### src/rtl/ifu_fetch_ctrl.sv
// ifu_fetch_ctrl -- instruction-fetch controller for the single-issue NPC core.
//
// Owns the architectural PC and walks one instruction at a time through
// fetch -> decode -> next-PC, so at most one instruction is in flight.
//
// Ports:
//   clk, rst                 clock; synchronous active-high reset
//   imem_addr/valid/ready    fetch request (word-aligned address)
//   imem_rdata               instruction word, valid with imem_ready
//   inst/inst_pc/valid/ready captured instruction handed to decode
//   next_pc/pc_valid/ready   next PC from execute
//   halt                     stop fetching once the current instruction retires
//   pc                       architectural PC
//   fetch_cnt, stall_cnt     perf counters (zero unless IFU_PERF_CNT_EN)
//
// Build option: define IFU_PERF_CNT_EN to instantiate the fetch/stall counters.
module ifu_fetch_ctrl #(
  parameter logic [31:0] RESET_PC = 32'h80000000,
  parameter int          XLEN     = 32
) (
  input  logic            clk,
  input  logic            rst,
  output logic [XLEN-1:0] imem_addr,
  output logic            imem_valid,
  input  logic            imem_ready,
  input  logic [XLEN-1:0] imem_rdata,
  output logic [XLEN-1:0] inst,
  output logic [XLEN-1:0] inst_pc,
  output logic            inst_valid,
  input  logic            inst_ready,
  input  logic [XLEN-1:0] next_pc,
  input  logic            pc_valid,
  output logic            pc_ready,
  input  logic            halt,
  output logic [XLEN-1:0] pc,
  output logic [XLEN-1:0] fetch_cnt,
  output logic [XLEN-1:0] stall_cnt
);

  typedef enum logic [1:0] {
    S_REQ    = 2'd0,
    S_ISSUE  = 2'd1,
    S_WAITPC = 2'd2,
    S_HALT   = 2'd3
  } state_t;

  state_t state, state_d;

  // Handshake qualifiers; only meaningful in their owning state.
  logic fetch_fire;
  logic pc_fire;

  always_ff @(posedge clk) begin
    if (rst) begin
      state   <= S_REQ;
      pc      <= RESET_PC;
      inst    <= '0;
      inst_pc <= RESET_PC;
    end else begin
      state <= state_d;
      if (fetch_fire) begin
        inst    <= imem_rdata;
        inst_pc <= pc;
      end
      if (pc_fire) pc <= next_pc;
    end
  end

  // Outputs are state decodes. The rst gate keeps every handshake quiet in
  // the reset cycle, whatever state the register still holds.
  always_comb begin
    state_d    = state;
    imem_valid = 1'b0;
    inst_valid = 1'b0;
    pc_ready   = 1'b0;
    fetch_fire = 1'b0;
    pc_fire    = 1'b0;
    unique case (state)
      S_REQ: begin
        imem_valid = !rst;
        fetch_fire = imem_ready;
        if (imem_ready) state_d = S_ISSUE;
      end
      S_ISSUE: begin
        inst_valid = !rst;
        if (inst_ready) state_d = S_WAITPC;
      end
      S_WAITPC: begin
        pc_ready = !halt && !rst;
        // halt wins over a coincident next_pc: the PC stays on the last
        // delivered instruction.
        if (halt) begin
          state_d = S_HALT;
        end else if (pc_valid) begin
          pc_fire = 1'b1;
          state_d = S_REQ;
        end
      end
      S_HALT: state_d = S_HALT;
      default: state_d = S_REQ;
    endcase
  end

  // Low two bits are dropped so memory only ever sees word addresses; pc
  // itself keeps whatever execute handed over.
  assign imem_addr = {pc[XLEN-1:2], 2'b00};

`ifdef IFU_PERF_CNT_EN
  logic [XLEN-1:0] fetch_q, stall_q;

  // Neither condition can be true in S_HALT, so the counters freeze there
  // without an explicit check.
  always_ff @(posedge clk) begin
    if (rst) begin
      fetch_q <= '0;
      stall_q <= '0;
    end else begin
      if (state == S_REQ && imem_ready)  fetch_q <= fetch_q + 1'b1;
      if (state == S_REQ && !imem_ready) stall_q <= stall_q + 1'b1;
    end
  end

  assign fetch_cnt = fetch_q;
  assign stall_cnt = stall_q;
`else
  assign fetch_cnt = '0;
  assign stall_cnt = '0;
`endif

endmodule
### config.mk
export PLATFORM = ihp-sg13g2
export DESIGN_NAME = ifu_fetch_ctrl
export DESIGN_NICKNAME = d
export VERILOG_FILES = /design/src/rtl/ifu_fetch_ctrl.sv
export SDC_FILE = /design/constraint.sdc
export NUM_CORES = 1
export LEC_CHECK = 0
export BUFFER_PORTS_ARGS = -buffer_cell sg13g2_buf_4
export CORE_ASPECT_RATIO = 0.8
export CORE_MARGIN = 22
export CORE_UTILIZATION = 44
export DETAILED_ROUTE_END_ITERATION = 10
export GPL_TIMING_DRIVEN = 0
export MAX_ROUTING_LAYER = Metal4
export PLACE_DENSITY = 0.87
export SLEW_MARGIN = 20
export SYNTH_ARGS = -nofsm -noshare
export SYNTH_HDL_FRONTEND = slang
export SYNTH_SLANG_ARGS = --single-unit
### constraint.sdc
create_clock -name clk -period 0.8 [get_ports clk]
set_input_delay 0 -clock clk [delete_from_list [all_inputs] [get_ports clk]]
set_output_delay 0 -clock clk [all_outputs]
set_load 0.01 [all_outputs]
==> results of run 1 <==
==> flip-flops by register name (all words and copies together) (netlist names) <==
| signal | cells |
|---|---|
| inst | 32 |
| inst_pc | 32 |
| pc | 32 |
| state | 2 |
==> through the flow <==
| stage | instance area, um^2 | TNS, ps | utilization [%] | total power, uW |
|---|---|---|---|---|
| after global routing | 16230 | -15820 | 76.94 | 13670 |
| after CTS | 16150 | -11260 | 76.56 | 13280 |
| after global placement | 13540 | -7720 | 64.18 | 8271 |
| after detailed placement | 13740 | -63570 | 65.14 | 8342 |
| final | 16230 | -12250 | 76.94 | 13280 |
| after floorplan | 10680 | -2786 | - | 7784 |
==> cell families after synthesis <==
group / Yosys count
compound gates: 4
buf+inv: 128
flops: 98
mux: 96
other cells: 2
simple gates: 167
==> worst max-delay path: stages, from the launching register on <==
cell and delay [ps]:
dfrbpq_2 190, inv_2 50, and3_2 170, buf_16 110
buf_16 80, buf_16 70, mux2_1 170
==> power by group <==
part           switching [uW]  total [uW]  internal [uW]
Sequential               61.8        6870           6810
Clock                    1510        4550           3040
Combinational             671        1860           1180
==> metal layers <==
metal | GRT usage (%) | share of wire [%] | vias up
Metal1 | - | - | 2399
Metal2 | 26.00 | 57 | 1941
Metal3 | 14.70 | 41 | 51
Metal4 | 0 | 1.7 | 0
Metal5 | - | 0 | -
==> cell usage after synthesis <==
master / number / area (um^2)
a21o_1: 1 / 12.70
a21oi_1: 1 / 9.072
a221oi_1: 1 / 14.52
and3_1: 1 / 12.70
and3_2: 1 / 12.70
buf_1: 97 / 704.0
buf_16: 10 / 453.6
buf_2: 16 / 145.2
buf_4: 1 / 14.52
buf_8: 2 / 47.17
dfrbpq_1: 98 / 4801
inv_1: 1 / 5.443
inv_2: 1 / 7.258
mux2_1: 96 / 1742
nand2_1: 1 / 7.258
nor2_2: 1 / 10.89
nor2b_1: 157 / 1424
nor3_1: 2 / 18.14
nor4_1: 1 / 10.89
o21ai_1: 1 / 9.072
or2_1: 3 / 27.22
tiehi: 1 / 7.258
tielo: 1 / 7.258
==> final cells by class <==
| type | instances | area, um^2 | share of cell area [%] |
|---|---|---|---|
| repair buffers | 307 | 4745 | 29.23 |
| flip-flops and latches | 98 | 4805 | 29.60 |
| tie cells | 164 | 1190 | 7.333 |
| clock buffers | 17 | 749.3 | 4.617 |
| multi-input cells | 267 | 3333 | 20.53 |
| clock inverters | 14 | 76.20 | 0.4695 |
| plain buffers | 125 | 1319 | 8.127 |
| inverters | 2 | 14.52 | 0.08943 |
==> final timing paths <==
kind | start | endpoint | slack [ps] | cells after the start
hold / removal | halt | state[1] | 50 | 4
setup / recovery | state[1] | inst[3] | -170 | 6
hold reg to reg | state[1] | state[0] | 340 | 2
setup reg to reg | state[1] | inst[3] | -170 | 6
==> repair_timing <==
item	4_1_cts	5_1_grt
hold endpoints to repair	66	0
hold buffers	67	0
setup buffers	9	6
gates resized for setup	49	7
setup endpoints to repair	97	99
pin swaps	4	4
==> results.md, run 1 <==
* Status: complete, but fails checks
* Violated checks: fanout limit, setup timing
* Final min period at 968.6 ps
* Most common cell after layout, fill and taps aside: buf_4
* Later-pin clock latency in the skew report at between 200 and 300 ps
* Pins over their fanout limit at 1
* Largest family of logic cells by synthesized area: multiplexers
* Pre-CTS setup slack at -941.1 ps
* Synth Instances at just under 500
* # DRC at 0
* Initial DRC Count at 237
* Post-synthesis simple-gate area fraction at 16.04%
* Req. time, crit path at 970 ps
* Clock Pin Slew Worst Setup and Hold Paths at 30 ps
* Pre-antenna DRT Iters at 4
* Post-route insts no fill at 994
* DP Wirelength at roughly 20000 um
* WL per Instance at 27.34 um
* CP Launch Type: flip-flop
* Via count at 4391
* Worst path arrival time at 1140 ps
* Detail Route Metal4 WL at 454 um
* Fillcell total at 830
* Final ANT Viol Nets at 0
* Clock Path Buffers at 2
* GRT overflow at 0
* Worst slew pin tran at 208.7 ps
* Mux contribution to synthesized area at 18.33%
* Power density cells at ~800 nW/um^2
* Crit path capture type: flip-flop
* Final Skew at 2.089 ps
* Largest net degree at the start of global routing at 17
* Starting Density at 45.05%
* Die height at 175.5 um
* Initial antenna violation count at 0
* Compound-cell area share of the yosys netlist at less than 1%
* Routed wire length at 27180 um
* CORE AREA at 21100 um^2
* Share of cells above drive strength 1 at 27.26%
* Endpoints failing setup at 98
* XOR/XNOR Fraction of Synth Area at 0%
* Final hold slack at 49.84 ps
* Max Freq at 1032 MHz
* Dpl cells at between 800 and 900
* RSZ-0062 raised after global routing: yes
* Setup ws final at -168.6 ps
* Cell Area, Synth at 9504 um^2
* Die area at 36550 um^2
* Worst rel slew slack at 91.68%
* Critical setup path kind: reg -> reg
* DR vias/cell at 4.418
* CTS tree: done
* Sequential-to-total area share from yosys stat at 50.52%
* Yosys cell types at 23
* Clk root buf: buf_8
* VDD IR max at 43940 uV
* Syn Area/Cell at 19.20 um^2
* Metal3 wire len at 11130 um
* H-Tree Depth at 4
* Static leakage at just under 0.5 uW
* Buffers on Ports at 197
* Final cycle utilization of the critical path at 121.1%
* Total GRT Usage at between 10% and 20%
* HP Class: in -> reg
* Die Width at around 210 um
* Tap Cells at 0
* Slew Viols, Final at 0
* Ys Warns at 1
* First-pass GRT wire length at 39380 um
* Number of clock sinks at 98
* Placement Rows at 34
* Placer congestion estimate at 0.7111
* Most frequent cells in the layout: 198 x buf_4, 157 x nor2b_1, 120 x buf_1, 98 x tiehi
* Ant. Diodes at 0
* Area delta synth->final at 70.79%
* Synth Register Bits at between 90 and 100
* Final Hold Fails at 0
* CP Max Fanout at 8
* Metal2 wire length at roughly 16000 um
* CTS buffer count at 17
* Num ports at ~270
* Max-cap violations at 0
* Number of global-route vias before repair at 4810
* NumNets Final at 1052
No activity file was read; power rests on OpenSTA's default activity.
==> run 2: changes to the inputs <==
- PLACE_DENSITY: 0.87 -> 0.85
==> results.md, run 2 (same netlist as run 1, synthesis figures left out) <==
* Register share of total power at 51.4%
* NetSw at about 2300 uW
* Crit path capture type: flip-flop
* P_int at 11070 uW
* Worst path arrival time at around 1100 ps
* Violated checks: fanout limit, setup timing
* DR vias/cell at approximately 4.4
* Ant. Diodes at 0
* Initial DRC Count at approximately 150
* Comb pwr share at between 10% and 20%
* Area delta synth->final at 71.63%
* HP Class: in -> reg
* Power density cells at about 800 nW/um^2
* Placement Rows at 34
* Via count at 4454
* Req. time, crit path at 970 ps
* Final Skew at 4.681 ps
* Pins over their fanout limit at 1
* Pre-antenna DRT Iters at 4
* Delay-heaviest family, CP: buffers and inverters
* CTS tree: done
* Worst Hold Depth at 4
* CP Launch Type: flip-flop
* WHS Endpoint: pc[31]
* Layout Utilization at 77.31%
* Critical path, cell by cell: inv_4 > and3_2 > buf_16 > buf_16 > buf_16 > mux2_1
* Share of cells above drive strength 1 at 27.05%
* Slew Viols, Final at 0
* Critical Path Most Common Cell: buf_16
* Worst slew pin tran at 204.8 ps
* Setup slack, reg-to-reg at -150 ps
* Crit path largest cell delay at 200 ps
* GRT overflow at 0
* Final cycle utilization of the critical path at 119.3%
* CP max stage cell: dfrbpq_2
* # DRC at 0
* Clock Path Buffers at 2
* Most common cell after layout, fill and taps aside: buf_4
* CTS buffer count at 17
* Die Width at roughly 210 um
* Clk root buf: buf_8
* Routed wire length at 26950 um
* Post-route insts no fill at approximately 1000
* Fillcell total at 828
* Buffers on Ports at 197
* First-pass GRT wire length at a little under 40000 um
* Starting Density at 45.05%
* Status: complete, but fails checks
* Hold path start: rst
* Max Freq at 1048 MHz
* Setup ws final at -154.0 ps
* Tap Cells at 0
* WL per Instance at 26.89 um
* Largest net degree at the start of global routing at 17
* NumNets Final at 1060
* Clk pwr share at 34.4%
* Final Hold Fails at 0
* Endpoints failing setup at 96
* RSZ-0062 raised after global routing: yes
* Die height at 175.5 um
* CORE AREA at 21100 um^2
* Net Sw Frac at 17.18%
* Dpl cells at 882
* Tot Pwr at 13360 uW
* Placer congestion estimate at 0.7017
* Initial antenna violation count at 0
* Most frequent cells in the layout: 198 x buf_4, 157 x nor2b_1, 128 x buf_1, 98 x tiehi
* VDD IR max at 10490 uV
* DP Wirelength at ~20000 um
* Later-pin clock latency in the skew report at 300 ps
* Num ports at ~270
* H-Tree Depth at 4
* Worst Path Buf+Inv at 4
* Final min period at 954.0 ps
* R2R Path End: inst[14]
* Worst rel slew slack at 91.83%
* Critical setup path kind: reg -> reg
* Static leakage at 0.4788 uW
* Final ANT Viol Nets at 0
* Number of clock sinks at 98
* Clock Pin Slew Worst Setup and Hold Paths at 30 ps
* Worst reg2reg path depth at 6
* Die area at 36550 um^2
* CP Max Fanout at 8
* FF-to-FF Start: state[1]
* Total GRT Usage at a little over an eighth
* Max-cap violations at 0
* Biggest regs: inst x32, inst_pc x32, pc x32
* Number of global-route vias before repair at 4915
==> run 2: layer usage <==
metal	track usage, %	wire length [um]	share of wire [%]	up-vias
Metal3	14.74	11220	42	37
Metal4	0	206	0.76	0
Metal2	25.92	15520	58	2000
Metal5	-	0	0	-
Metal1	-	-	-	2417
==> run 2: worst max-delay path by stage <==
stage,start,to,cells after the start
2_1_floorplan,state[0],inst_pc[10],5
3_3_place_gp,state[0],inst_pc[15],5
3_5_place_dp,state[0],inst_pc[4],7
4_1_cts,state[1],pc[21],6
5_1_grt,state[1],pc[21],6
6_report,state[1],inst[14],6
==> run 2: repair_timing <==
| item | in CTS | in global routing |
|---|---|---|
| hold buffers | 67 | 0 |
| pin swaps | 3 | 3 |
| gates resized for setup | 49 | 11 |
| endpoints found under the hold margin | 66 | 0 |
| setup buffers | 13 | 11 |
| endpoints found under the setup margin | 97 | 99 |
==> run 2: stage by stage <==
step / TNS [ps] / setup slack, ps / area [um^2] / hold WS [ps]
floorplan: -2786 / -32.23 / 10680 / 41.04
global placement: -7348 / -91.17 / 13540 / 169.6
finish: -11400 / -154.0 / 16310 / 76.97
global route: -15440 / -196.1 / 16310 / 72.92
CTS: -12330 / -167.8 / 16150 / -12.51
detailed placement: -64370 / -959.8 / 13740 / 167.9
==> run 2: power by group through the flow <==
stage | clock [uW] | sequential [uW] | combinational [uW]
CTS | 4660 | 6870 | 1780
global route | 4840 | 6880 | 2000
finish | 4600 | 6870 | 1880
detailed placement | 0 | 6930 | 1410
global placement | 0 | 6930 | 1340
floorplan | 0 | 6940 | 843
==> run 2: final cells by class <==
| class | count | area (um^2) | area share [%] |
|---|---|---|---|
| plain buffers | 125 | 1319 | 8.087 |
| repair buffers | 315 | 4817 | 29.53 |
| clock buffers | 17 | 749.3 | 4.594 |
| multi-input cells | 267 | 3337 | 20.46 |
| tie cells | 164 | 1190 | 7.297 |
| clock inverters | 14 | 76.20 | 0.4672 |
| inverters | 2 | 18.14 | 0.1112 |
| flip-flops and latches | 98 | 4805 | 29.45 |
==> run 2: tightest hold or removal path: cells and delay by family <==
| family | cells | cell delay (ps) |
|---|---|---|
| multiplexers | 1 | 80 |
| buffers and inverters | 2 | 170 |
| AND/OR/NAND/NOR | 1 | 70 |
==> run 3: changes to the inputs <==
- REMOVE_ABC_BUFFERS: not set -> 1
==> results.md, run 3 (same netlist as run 1, synthesis figures left out) <==
* Layout Utilization at ~73%
* Total GRT Usage at 13.15%
* Number of global-route vias before repair at 4722
* DR vias/cell at 4.633
* CTS tree: done
* Worst slew pin tran at 185.7 ps
* Worst path arrival time at 1120 ps
* Tap Cells at 0
* Setup ws final at -141.8 ps
* Area delta synth->final at 61.17%
* Clock Pin Slew Worst Setup and Hold Paths at 30 ps
* Number of clock sinks at 98
* Die height at 175.5 um
* Ant. Diodes at 0
* GRT overflow at 0
* Req. time, crit path at 970 ps
* Share of cells above drive strength 1 at 28.60%
* Max Freq at 1062 MHz
* Critical path, cell by cell: inv_4 > and3_2 > buf_8 > buf_16 > buf_16 > mux2_1
* Largest net degree at the start of global routing at 17
* Die area at approximately 37000 um^2
* # DRC at 0
* Endpoints failing setup at between 90 and 100
* CP Launch Type: flip-flop
* Initial DRC Count at 179
* Final min period at 941.8 ps
* Starting Density at 45.05%
* Max-cap violations at 0
* RSZ-0062 raised after global routing: yes
* First-pass GRT wire length at approximately 38000 um
* Dpl cells at 774
* Placer congestion estimate at between 0.7 and 0.8
* Violated checks: fanout limit, setup timing
* Most frequent cells in the layout: 198 x buf_4, 157 x nor2b_1, 98 x tiehi, 96 x mux2_1, 96 x dfrbpq_1
* HP Class: in -> reg
* Final cycle utilization of the critical path at 117.7%
* WL per Instance at 28.98 um
* H-Tree Depth at 4
* CORE AREA at 21100 um^2
* Initial antenna violation count at 0
* CTS buffer count at 17
* Clk root buf: buf_8
* Pins over their fanout limit at 1
* Fillcell total at about 830
* Power density cells at 860.3 nW/um^2
* Final Skew at 2.695 ps
* Critical setup path kind: reg -> reg
* Crit path capture type: flip-flop
* Pre-antenna DRT Iters at 6
* Clock Path Buffers at 2
* Pre-CTS setup slack at -728.3 ps
* Routed wire length at 25740 um
* Critical Path Most Common Cell: buf_16
* VDD IR max at 25830 uV
* Final ANT Viol Nets at 0
* Placement Rows at 34
* DP Wirelength at 19160 um
* Die Width at 208.3 um
* Num ports at 265
* NumNets Final at 946
* Buffers on Ports at 198
* Biggest regs: inst x32, inst_pc x32, pc x32
* Via count at 4114
* CP max stage cell: dfrbpq_2
* Worst rel slew slack at 92.59%
* Slew Viols, Final at 0
* Most common cell after layout, fill and taps aside: buf_4
* Status: complete, but fails checks
* Final Hold Fails at 0
* Static leakage at ~0.54 uW
* Final hold slack at 25.66 ps
* Later-pin clock latency in the skew report at 290 ps
* Crit path largest cell delay at 200 ps
* CP Max Fanout at 7
* Post-route insts no fill at between 800 and 900
[run 3: cell types whose count changed in the layout (fill, tap and decap cells not counted)]
cell	previous run	this run
buf_1	128	32
inv_4	1	2
buf_16	36	31
buf_8	7	10
inv_2	1	0
and3_2	1	2
buf_2	21	5
and3_1	1	0
[run 3: critical path, delay by kind of cell (launching register included)]
family	cells	cell delay [ps]
muxes	1	170
buffers and inverters	4	290
DFF	1	200
and+or+nand+nor	1	160
[run 3: cell type report]
type	instances	area [um^2]	area share (%)
Clock buffer	17	749.3	4.892
Timing Repair Buffer	326	5138	33.55
Multi-Input combinational cell	267	3337	21.78
Clock inverter	14	76.20	0.4975
Tie cell	164	1190	7.771
Inverter	2	21.77	0.1421
Sequential cell	98	4805	31.37
[run 3: path summary, 6_finish.rpt]
path / start / end / slack (ps) / depth (start not counted)
hold reg to reg: inst[2] / inst[2] / 390 / 2
hold / removal: halt / state[1] / 30 / 4
setup reg to reg: state[1] / inst[4] / -140 / 6
setup / recovery: state[1] / inst[4] / -140 / 6
[run 3: timing repair]
item | in CTS | in global routing
hold buffers | 67 | 0
pin swaps | 5 | 0
endpoints found under the setup margin | 98 | 99
hold endpoints to repair | 66 | 0
setup buffers | 16 | 2
gates cloned | 0 | 0
gates resized for setup | 82 | 3
[run 3: where the power goes]
group	switching (uW)	internal (uW)
sequential	63.0	6810
combinational	628	1100
clock	1530	3040
[run 3: stage by stage]
stage | total power [uW] | TNS [ps] | instance area [um^2]
after global placement | 8032 | -73820 | 12190
after CTS | 13220 | -10540 | 15320
after global routing | 13590 | -13840 | 15320
after floorplan | 7496 | -43360 | 9315
after detailed placement | 8066 | -45420 | 12520
final | 13180 | -10010 | 15320
[run 3: routing by layer]
metal / routed length, um / GRT usage, % / vias to the layer above
Metal1: - / - / 2186
Metal2: 14550 / 24.67 / 1864
Metal3: 10820 / 14.29 / 64
Metal4: 374 / 0.2050 / 0
Metal5: 0 / - / -
